`src/rtl/scs8hd_o21a_bist_ctl_if.sv`:
```
// scs8hd_o21a_bist_ctl_if: run control, cell stimulus/observe and result signals of the o21a BIST controller
interface scs8hd_o21a_bist_ctl_if;
    logic       START;
    logic       ABORT;
    logic       X_OBS;
    logic       A1;
    logic       A2;
    logic       B1;
    logic       BUSY;
    logic       DONE;
    logic       PASS;
    logic [3:0] ERR_CNT;
    logic [2:0] FAIL_VEC;
    modport master (
        output START, ABORT, X_OBS,
        input  A1, A2, B1, BUSY, DONE, PASS, ERR_CNT, FAIL_VEC
    );
    modport slave (
        input  START, ABORT, X_OBS,
        output A1, A2, B1, BUSY, DONE, PASS, ERR_CNT, FAIL_VEC
    );
endinterface

```
`src/rtl/scs8hd_o21a_bist_ctl.sv`:
```
// scs8hd_o21a_bist_ctl: walks the 8 input vectors of an o21a cell, compares X against (A1|A2)&B1, reports pass/fail
module scs8hd_o21a_bist_ctl #(
    parameter int SETTLE_CYCLES = 2
) (
    input logic                   CLK,
    input logic                   RESET,
    scs8hd_o21a_bist_ctl_if.slave bus
);
    localparam logic [3:0] SETTLE_LD = 4'(SETTLE_CYCLES);
    typedef enum logic [1:0] {IDLE, SETTLE, SAMPLE, FINISH} state_t;
    state_t     state, state_n;
    logic [2:0] idx, idx_n, stim_n;
    logic [3:0] cnt, err_n;
    logic       start_ok, hit, busy_n, done_n;
    assign start_ok = state == IDLE && bus.START;
    // ABORT discards the compare of the cycle it arrives in
    assign hit   = state == SAMPLE && !bus.ABORT && bus.X_OBS != ((idx[2] | idx[1]) & idx[0]);
    assign err_n = bus.ERR_CNT + {3'd0, hit};
    always_ff @(posedge CLK) begin
        if (RESET) begin
            state        <= IDLE;
            idx          <= 3'd0;
            cnt          <= 4'd0;
            bus.BUSY     <= 1'b0;
            bus.DONE     <= 1'b0;
            bus.PASS     <= 1'b0;
            bus.ERR_CNT  <= 4'd0;
            bus.FAIL_VEC <= 3'd0;
            {bus.A1, bus.A2, bus.B1} <= 3'd0;
        end else begin
            state    <= state_n;
            idx      <= idx_n;
            bus.BUSY <= busy_n;
            bus.DONE <= done_n;
            {bus.A1, bus.A2, bus.B1} <= stim_n;
            if (start_ok || (state == SAMPLE && state_n == SETTLE))
                cnt <= SETTLE_LD;
            else if (state == SETTLE)
                cnt <= cnt - 4'd1;
            if (start_ok) begin
                bus.ERR_CNT  <= 4'd0;
                bus.FAIL_VEC <= 3'd0;
                bus.PASS     <= 1'b0;
            end else begin
                bus.ERR_CNT <= err_n;
                if (hit && bus.ERR_CNT == 4'd0)
                    bus.FAIL_VEC <= idx;
                if (state_n == FINISH)
                    bus.PASS <= err_n == 4'd0;
            end
        end
    end
    always_comb begin
        state_n = state;
        idx_n   = idx;
        case (state)
            IDLE: begin
                state_n = bus.START ? SETTLE : IDLE;
                idx_n   = 3'd0;
            end
            SETTLE: state_n = bus.ABORT ? IDLE : (cnt == 4'd1) ? SAMPLE : SETTLE;
            SAMPLE: begin
                state_n = bus.ABORT ? IDLE : (idx == 3'd7) ? FINISH : SETTLE;
                idx_n   = (state_n == SETTLE) ? idx + 3'd1 : idx;
            end
            default: state_n = IDLE;
        endcase
    end
    // outputs are registered from the next-state view so they line up with the state
    always_comb begin
        busy_n = state_n == SETTLE || state_n == SAMPLE;
        done_n = state_n == FINISH;
        stim_n = busy_n ? idx_n : 3'd0;
    end
endmodule

```
`src/flat_wrapper.sv`:
```
// flat-port wrapper written by rule: the top's interface ports become plain ports
module scs8hd_o21a_bist_ctl_flat 
#(
    parameter int SETTLE_CYCLES = 2
)
  (CLK, RESET, bus_START, bus_ABORT, bus_X_OBS, bus_A1, bus_A2, bus_B1, bus_BUSY, bus_DONE, bus_PASS, bus_ERR_CNT, bus_FAIL_VEC);
  scs8hd_o21a_bist_ctl_if bus_i ();
  input logic CLK;
  input logic RESET;
  input wire logic [$bits(bus_i.START)-1:0] bus_START;
  input wire logic [$bits(bus_i.ABORT)-1:0] bus_ABORT;
  input wire logic [$bits(bus_i.X_OBS)-1:0] bus_X_OBS;
  output wire logic [$bits(bus_i.A1)-1:0] bus_A1;
  output wire logic [$bits(bus_i.A2)-1:0] bus_A2;
  output wire logic [$bits(bus_i.B1)-1:0] bus_B1;
  output wire logic [$bits(bus_i.BUSY)-1:0] bus_BUSY;
  output wire logic [$bits(bus_i.DONE)-1:0] bus_DONE;
  output wire logic [$bits(bus_i.PASS)-1:0] bus_PASS;
  output wire logic [$bits(bus_i.ERR_CNT)-1:0] bus_ERR_CNT;
  output wire logic [$bits(bus_i.FAIL_VEC)-1:0] bus_FAIL_VEC;
  assign bus_i.START = bus_START;
  assign bus_i.ABORT = bus_ABORT;
  assign bus_i.X_OBS = bus_X_OBS;
  assign bus_A1 = bus_i.A1;
  assign bus_A2 = bus_i.A2;
  assign bus_B1 = bus_i.B1;
  assign bus_BUSY = bus_i.BUSY;
  assign bus_DONE = bus_i.DONE;
  assign bus_PASS = bus_i.PASS;
  assign bus_ERR_CNT = bus_i.ERR_CNT;
  assign bus_FAIL_VEC = bus_i.FAIL_VEC;
  scs8hd_o21a_bist_ctl #(.SETTLE_CYCLES(SETTLE_CYCLES)) u_core (.CLK(CLK), .RESET(RESET), .bus(bus_i));
endmodule
```
`config.mk`:
```
export PLATFORM = asap7
export DESIGN_NAME = scs8hd_o21a_bist_ctl_flat
export DESIGN_NICKNAME = d
export VERILOG_FILES = /design/src/rtl/scs8hd_o21a_bist_ctl_if.sv /design/src/rtl/scs8hd_o21a_bist_ctl.sv /design/src/flat_wrapper.sv
export SDC_FILE = /design/constraint.sdc
export NUM_CORES = 1
export LEC_CHECK = 0
export BUFFER_PORTS_ARGS = -buffer_cell BUFx4_ASAP7_75t_R
export CORE_MARGIN = 1.2
export CORE_UTILIZATION = 50
export CORNER = BC
export DETAILED_ROUTE_END_ITERATION = 12
export PLACE_DENSITY = 0.77
export SLEW_MARGIN = 20
export SYNTH_ARGS = -nofsm -noshare
export SYNTH_HDL_FRONTEND = slang
export SYNTH_SLANG_ARGS = --single-unit
export TNS_END_PERCENT = 1
```
`constraint.sdc`:
```
# times in ps, capacitances in fF
create_clock -name CLK -period 320 [get_ports CLK]
set_input_delay 16 -clock CLK [delete_from_list [all_inputs] [get_ports CLK]]
set_output_delay 16 -clock CLK [all_outputs]
set_load 0.5 [all_outputs]
```
Yosys cells after proc, flatten, opt, wreduce, memory -nomap -nowiden --
Cells that the tools add are included.
Operators by class: add/subtract/negate cells 3, multiply operators 0, divide/modulo/power cells 0, $lt $le $gt $ge 0, eq/ne operators 9, shift-type cells 0, muxes and demuxes 10, bitwise gates (word level) 3, reductions and logical operators 15
Operators by type and width (number):
- $mux 2 | 6
- $logic_not 4->1 | 2
- $eq 2x1->1 const B | 3
- $eq 2x2->1 const B | 3
- $pmux 2 s3 | 1
- $pmux 3 s2 | 1
- $reduce_or 2->1 | 3
- $logic_and 1x1->1 | 5
- $add 4x1->4 | 1
- $eq 4x1->1 const B | 1
- $sub 4x1->4 const B | 1
- $add 3x1->3 const B | 1
- $eq 3x3->1 const B | 1
- $mux 3 | 1
- $logic_not 2->1 | 1
- $logic_or 1x1->1 | 2
- $reduce_bool 2->1 | 1
- $and 1x1->1 | 1
- $logic_not 1->1 | 1
- $mux 1 | 1
- $ne 1x1->1 | 1
- $not 1->1 | 1
- $or 1x1->1 | 1
Word-level totals: register bits 22, bits in latches 0, bits in writable memories 0, ROM bits 0, word-level logic and storage cells 52, memories 0

Depth between registers and ports, before layout --
depth in word-level cells 8, depth in mapped cells 5, depth with buffers taken out 4

Least setup slack after synthesis --
Ideal clock, no wire load.
path kind register -> register, from register u_core.idx[2], to register u_core.bus.PASS (netlist name), library setup time 15.2 ps, data arrival time 154.8 ps, path slack 150.1 ps, stages on the path, launching flop included 5, path buffers 0, period minus slack after synthesis 169.9 ps, path through DFFHQNx1 AO21x2 XNOR2x2 AND5x1 OA31x2
Between the ends: cells in the longest elaborated chain, start to end 6, elaborated cells on any way between the ends 11, those cells by class add/sub: 1; eq/ne: 3; mux: 3; bitwise: 2; reduce/logical: 2
Ends and longest elaborated chain:
- from (decl) | RTL line scs8hd_o21a_bist_ctl.sv:12 | logic [2:0] idx, idx_n, stim_n;
- from (signal assigned) | RTL line scs8hd_o21a_bist_ctl.sv:32 | idx <= idx_n;
- $or 1x1->1 | RTL line scs8hd_o21a_bist_ctl.sv:17 | assign hit = state == SAMPLE && !bus.ABORT && bus.X_OBS != ((idx[2] | idx[1]) & idx[0]);
- $and 1x1->1 | RTL line scs8hd_o21a_bist_ctl.sv:17
- $ne 1x1->1 | RTL line scs8hd_o21a_bist_ctl.sv:17
- $logic_and 1x1->1 | RTL line scs8hd_o21a_bist_ctl.sv:17
- $add 4x1->4 | RTL line scs8hd_o21a_bist_ctl.sv:18 | assign err_n = bus.ERR_CNT + {3'd0, hit};
- $logic_not 4->1 | RTL line scs8hd_o21a_bist_ctl.sv:49 | bus.PASS <= err_n == 4'd0;
Parallel ways exist; a longest one is shown, timed or not. A chain may end at the register's enable or synchronous reset.

Worst setup path after layout --
from register u_core.state[1], to register u_core.bus.PASS (netlist name)
Between the ends: cells in the longest elaborated chain, start to end 5, elaborated cells on any way between the ends 11, those cells by class add/sub: 1; eq/ne: 3; mux: 1; reduce/logical: 6
Ends and longest elaborated chain:
- from (decl) | RTL line scs8hd_o21a_bist_ctl.sv:11 | state_t state, state_n;
- from (signal assigned) | RTL line scs8hd_o21a_bist_ctl.sv:31 | state <= state_n;
- $eq 2x2->1 | RTL line scs8hd_o21a_bist_ctl.sv:17, scs8hd_o21a_bist_ctl.sv:56
- $logic_and 1x1->1 (2 in a row) | RTL line scs8hd_o21a_bist_ctl.sv:17
- $add 4x1->4 | RTL line scs8hd_o21a_bist_ctl.sv:18
- $logic_not 4->1 | RTL line scs8hd_o21a_bist_ctl.sv:49
Parallel ways exist; a longest one is shown, timed or not.

==> metrics.md <==
| Metric | Value |
|---|---|
| Rows | `20` |
| First-pass GRT wire length | `450 µm` |
| Post-route ant nets | `0` |
| Final period util | `61.97%` |
| DR iter-0 viols | `24` |
| Placed wire-length estimate | `200.7 µm` |
| Syn Std Cell Area | `16.49 µm²` |
| Setup-failing EPs final | `0` |
| Clock-pin slew on the worst setup and hold paths | `28 ps` |
| M2 WL | `107 µm` |
| Fin Setup TNS | `0 ps` |
| CP Max Fanout | `13` |
| Hold WC Path Type | `primary input to register` |
| Die Ht | `8.142 µm` |
| Multi-input logic area | `8.661 µm²` |
| Compound-Gate Fraction of Synth Area | `22.63%` |
| Sequential cell area | `6.415 µm²` |
| Post-Syn Nets | `130` |
| Synth-to-layout area growth | `17.24%` |
| Flop-to-flop setup slack | `122 ps` |
| Sink Count | `22` |
| Reg-to-Reg End | `u_core.bus.PASS` |
| RSZ-0062 raised after global routing | `false` |
| Largest family of logic cells by synthesized area | `simple AND/OR/NAND/NOR gates` |
| Post-synth top flop | `DFFHQNx1` |
| Num CTS Buffers | `3` |
| Input/output buffers | `17` |
| Buffers & Inverters on Critical Path | `1` |
| R2r startpoint | `u_core.state[1]` |
| Hold path endpoint | `u_core.state[0]` |
| Final Cell Area | `19.33 µm²` |
| Root buffer cell | `BUFx2` |
| WHS Path Cells | `3` |
| Max Cap Viol | `0` |
| LEAKAGE | `11.54 nW` |
| Fraction of registers with async set/reset | `0%` |
| Share of cells above drive strength 1 | `35.92%` |
| Register bit total from synthesis | `22` |
| Delay-heaviest family, CP | `simple AND/OR/NAND/NOR gates` |
| DR WL M3 | `120 µm` |
| Crit path largest cell delay | `63 ps` |
| Nets@finish | `148` |
| Register-to-Register Path Depth | `4` |
| Arrival time at the worst endpoint | `228 ps` |
| Mapped Cells | `125` |
| Die Width | `8.142 µm` |
| Via-to-Cell Ratio | `6.093` |
| Fillers | `164` |
| Worst slew pin tran | `71.90 ps` |
| Post-synth cell types | `29` |
| Status | `finished, final reports clean` |
| Pin count of the biggest net entering global routing | `14` |
| Gr usage total | `5.017%` |
| Post-synthesis sequential area ratio | `38.90%` |
| Starting Density | `53.86%` |
| Slew margin rel. | `77.53%` |
| Later-pin clock latency in the skew report | `35 ps` |
| P per Cell Area | `9470 mW/mm²` |
| CTS tree | `done` |
| DR WL/cell | `1.429 µm` |
| WP data required | `350 ps` |
| Worst-case clock buffer depth | `2` |
| IO Pins | `18` |
| Crit-path slowest cell | `DFFHQNx1` |
| Slew Limit Fails | `0` |
| DRC viols | `0` |
| Syn_area_per_cell | `0.1319 µm²` |
| Simple-gate portion of the synthesized area | `25.99%` |
| Xor and xnor fraction of the mapped netlist area | `3.890%` |
| M4 wire len | `20 µm` |
| DRT Pass-1 Iters | `2` |
| H-tree level count | `1` |
| PostCTS Resize Cnt | `0` |
| Number of global-route vias before repair | `1107` |
| Setup Buffers After CTS | `0` |
| Startpoint Class | `register` |
| Ys Warns | `1` |
| Fraction of the mapped netlist area in adder cells | `0%` |
| Hold buffer count at cts | `1` |
| Final hold vios | `0` |
| VDD IR max | `5323 µV` |
| Via Count | `1109` |
| Core Region | `30.62 µm²` |
| Fmax | `5043 MHz` |
| Min Tclk post-route | `198.3 ps` |
| Full die area | `66.29 µm²` |
| Total grt overflow | `0` |
| HP Start | `RESET` |
| Final RePlAce weighted congestion | `0.4898` |
| Critical-path cell list | `INVx1 > AND3x1 > AND5x1 > OA31x2` |
| Critical path class | `register to register` |
| Crit. End Element | `register` |
| Skew final | `2.622 ps` |
| Final wirelength | `260 µm` |
| Antenna fix cells | `0` |
| Cell Area, Placed | `18.92 µm²` |
## synthesized netlist by cell type (4+ instances only)
cell | count | area, µm²
AO31x2 | 4 | 0.9331
OA21x2 | 9 | 0.9185
AO21x1 | 6 | 0.5249
INVx1 | 20 | 0.8748
NOR2x1 | 10 | 0.8748
DFFHQNx1 | 22 | 6.415
OR3x1 | 6 | 0.5249
AND3x1 | 9 | 0.7873
## registers in the layout, summed over array words and instances (netlist names)
register and cells:
u_core.bus.A2 1, u_core.bus.FAIL_VEC 3, u_core.bus.A1 1, u_core.bus.DONE 1, u_core.bus.ERR_CNT 4, u_core.cnt 4, u_core.bus.BUSY 1, u_core.state 2
u_core.bus.PASS 1, u_core.bus.B1 1, u_core.idx 3
## layout make-up
cell class              instances  area share [%]
flip-flops and latches         22           33.18
multi-input cells              77           44.80
repair buffers                 18           9.351
clock buffers                   4           1.735
well taps                      40           6.033
inverters                      21           4.902
## worst reg2reg max path, delay by kind of cell, from the launching register on
kind                   cells  stage delay (ps)
buffers and inverters      1               21
and+or+nand+nor            2               88
AOI/OAI and AO/OA          1               21
DFF                        1               63
## logic make-up after synthesis
kind of cell,count (synthesis)
AO/OA/AOI/OAI,28
buffers and inverters,26
XOR/XNOR,4
AND/OR/NAND/NOR,45
flip-flops,22
## worst max-delay path by stage
| stage | start | to | cells past startpoint |
|---|---|---|---|
| after floorplan | u_core.idx[2] | u_core.bus.PASS | 4 |
| after global placement | u_core.state[1] | u_core.bus.PASS | 4 |
| after detailed placement | u_core.state[1] | u_core.bus.PASS | 4 |
| after CTS | u_core.state[1] | u_core.bus.PASS | 4 |
| after global routing | u_core.state[1] | u_core.bus.PASS | 4 |
| final | u_core.state[1] | u_core.bus.PASS | 4 |
## per-layer routing
| metal | part of all wire, % | track usage (%) | up-vias |
|---|---|---|---|
| M1 | - | - | 465 |
| M2 | 41 | 10.90 | 568 |
| M3 | 46 | 9.967 | 63 |
| M4 | 7.7 | 1.647 | 13 |
| M5 | 4.6 | 1.936 | 0 |
| M6 | 0 | 0 | 0 |
| M7 | 0 | 0 | - |
## through the flow
step                total power (W)  setup slack, ps  std cells  hold slack (ps)  util [%]
floorplan                 0.0001307            150.1        125            34.36         -
global placement          0.0001343            122.4        177            36.59     61.81
detailed placement        0.0001344            121.3        177            36.67     61.81
CTS                       0.0001844            124.6        182            7.492     63.14
global route              0.0001877            113.7        182            7.665     63.14
finish                    0.0001831            121.7        182            7.994     63.14
## power breakdown
group          switching, W  total [W]  internal [W]
Combinational    0.00000990  0.0000213     0.0000114
Clock             0.0000323  0.0000526     0.0000203
Sequential       0.00000311   0.000109      0.000106
Total             0.0000453   0.000183      0.000138
## cell usage in the layout (no fill, tap or decap)
cell type / count
AO21x1: 6
AOI21x1: 2
OA31x2: 1
AO221x1: 1
INVx1: 20
AND3x1: 9
AND4x2: 3
XNOR2x2: 3
OR3x2: 1
OR4x1: 3
NAND2x1: 1
AOI211x1: 3
NOR2x1: 10
OA21x2: 9
INVx3: 1
AND4x1: 3
OR3x1: 6
OR2x2: 2
AO31x2: 4
AO21x2: 1
BUFx4f: 1
BUFx2: 4
XOR2x2: 1
AO22x1: 1
NOR3x1: 1
DFFHQNx1: 22
AND5x1: 3
BUFx4: 17
AND2x2: 3
Power figures use the tool's default switching activity.
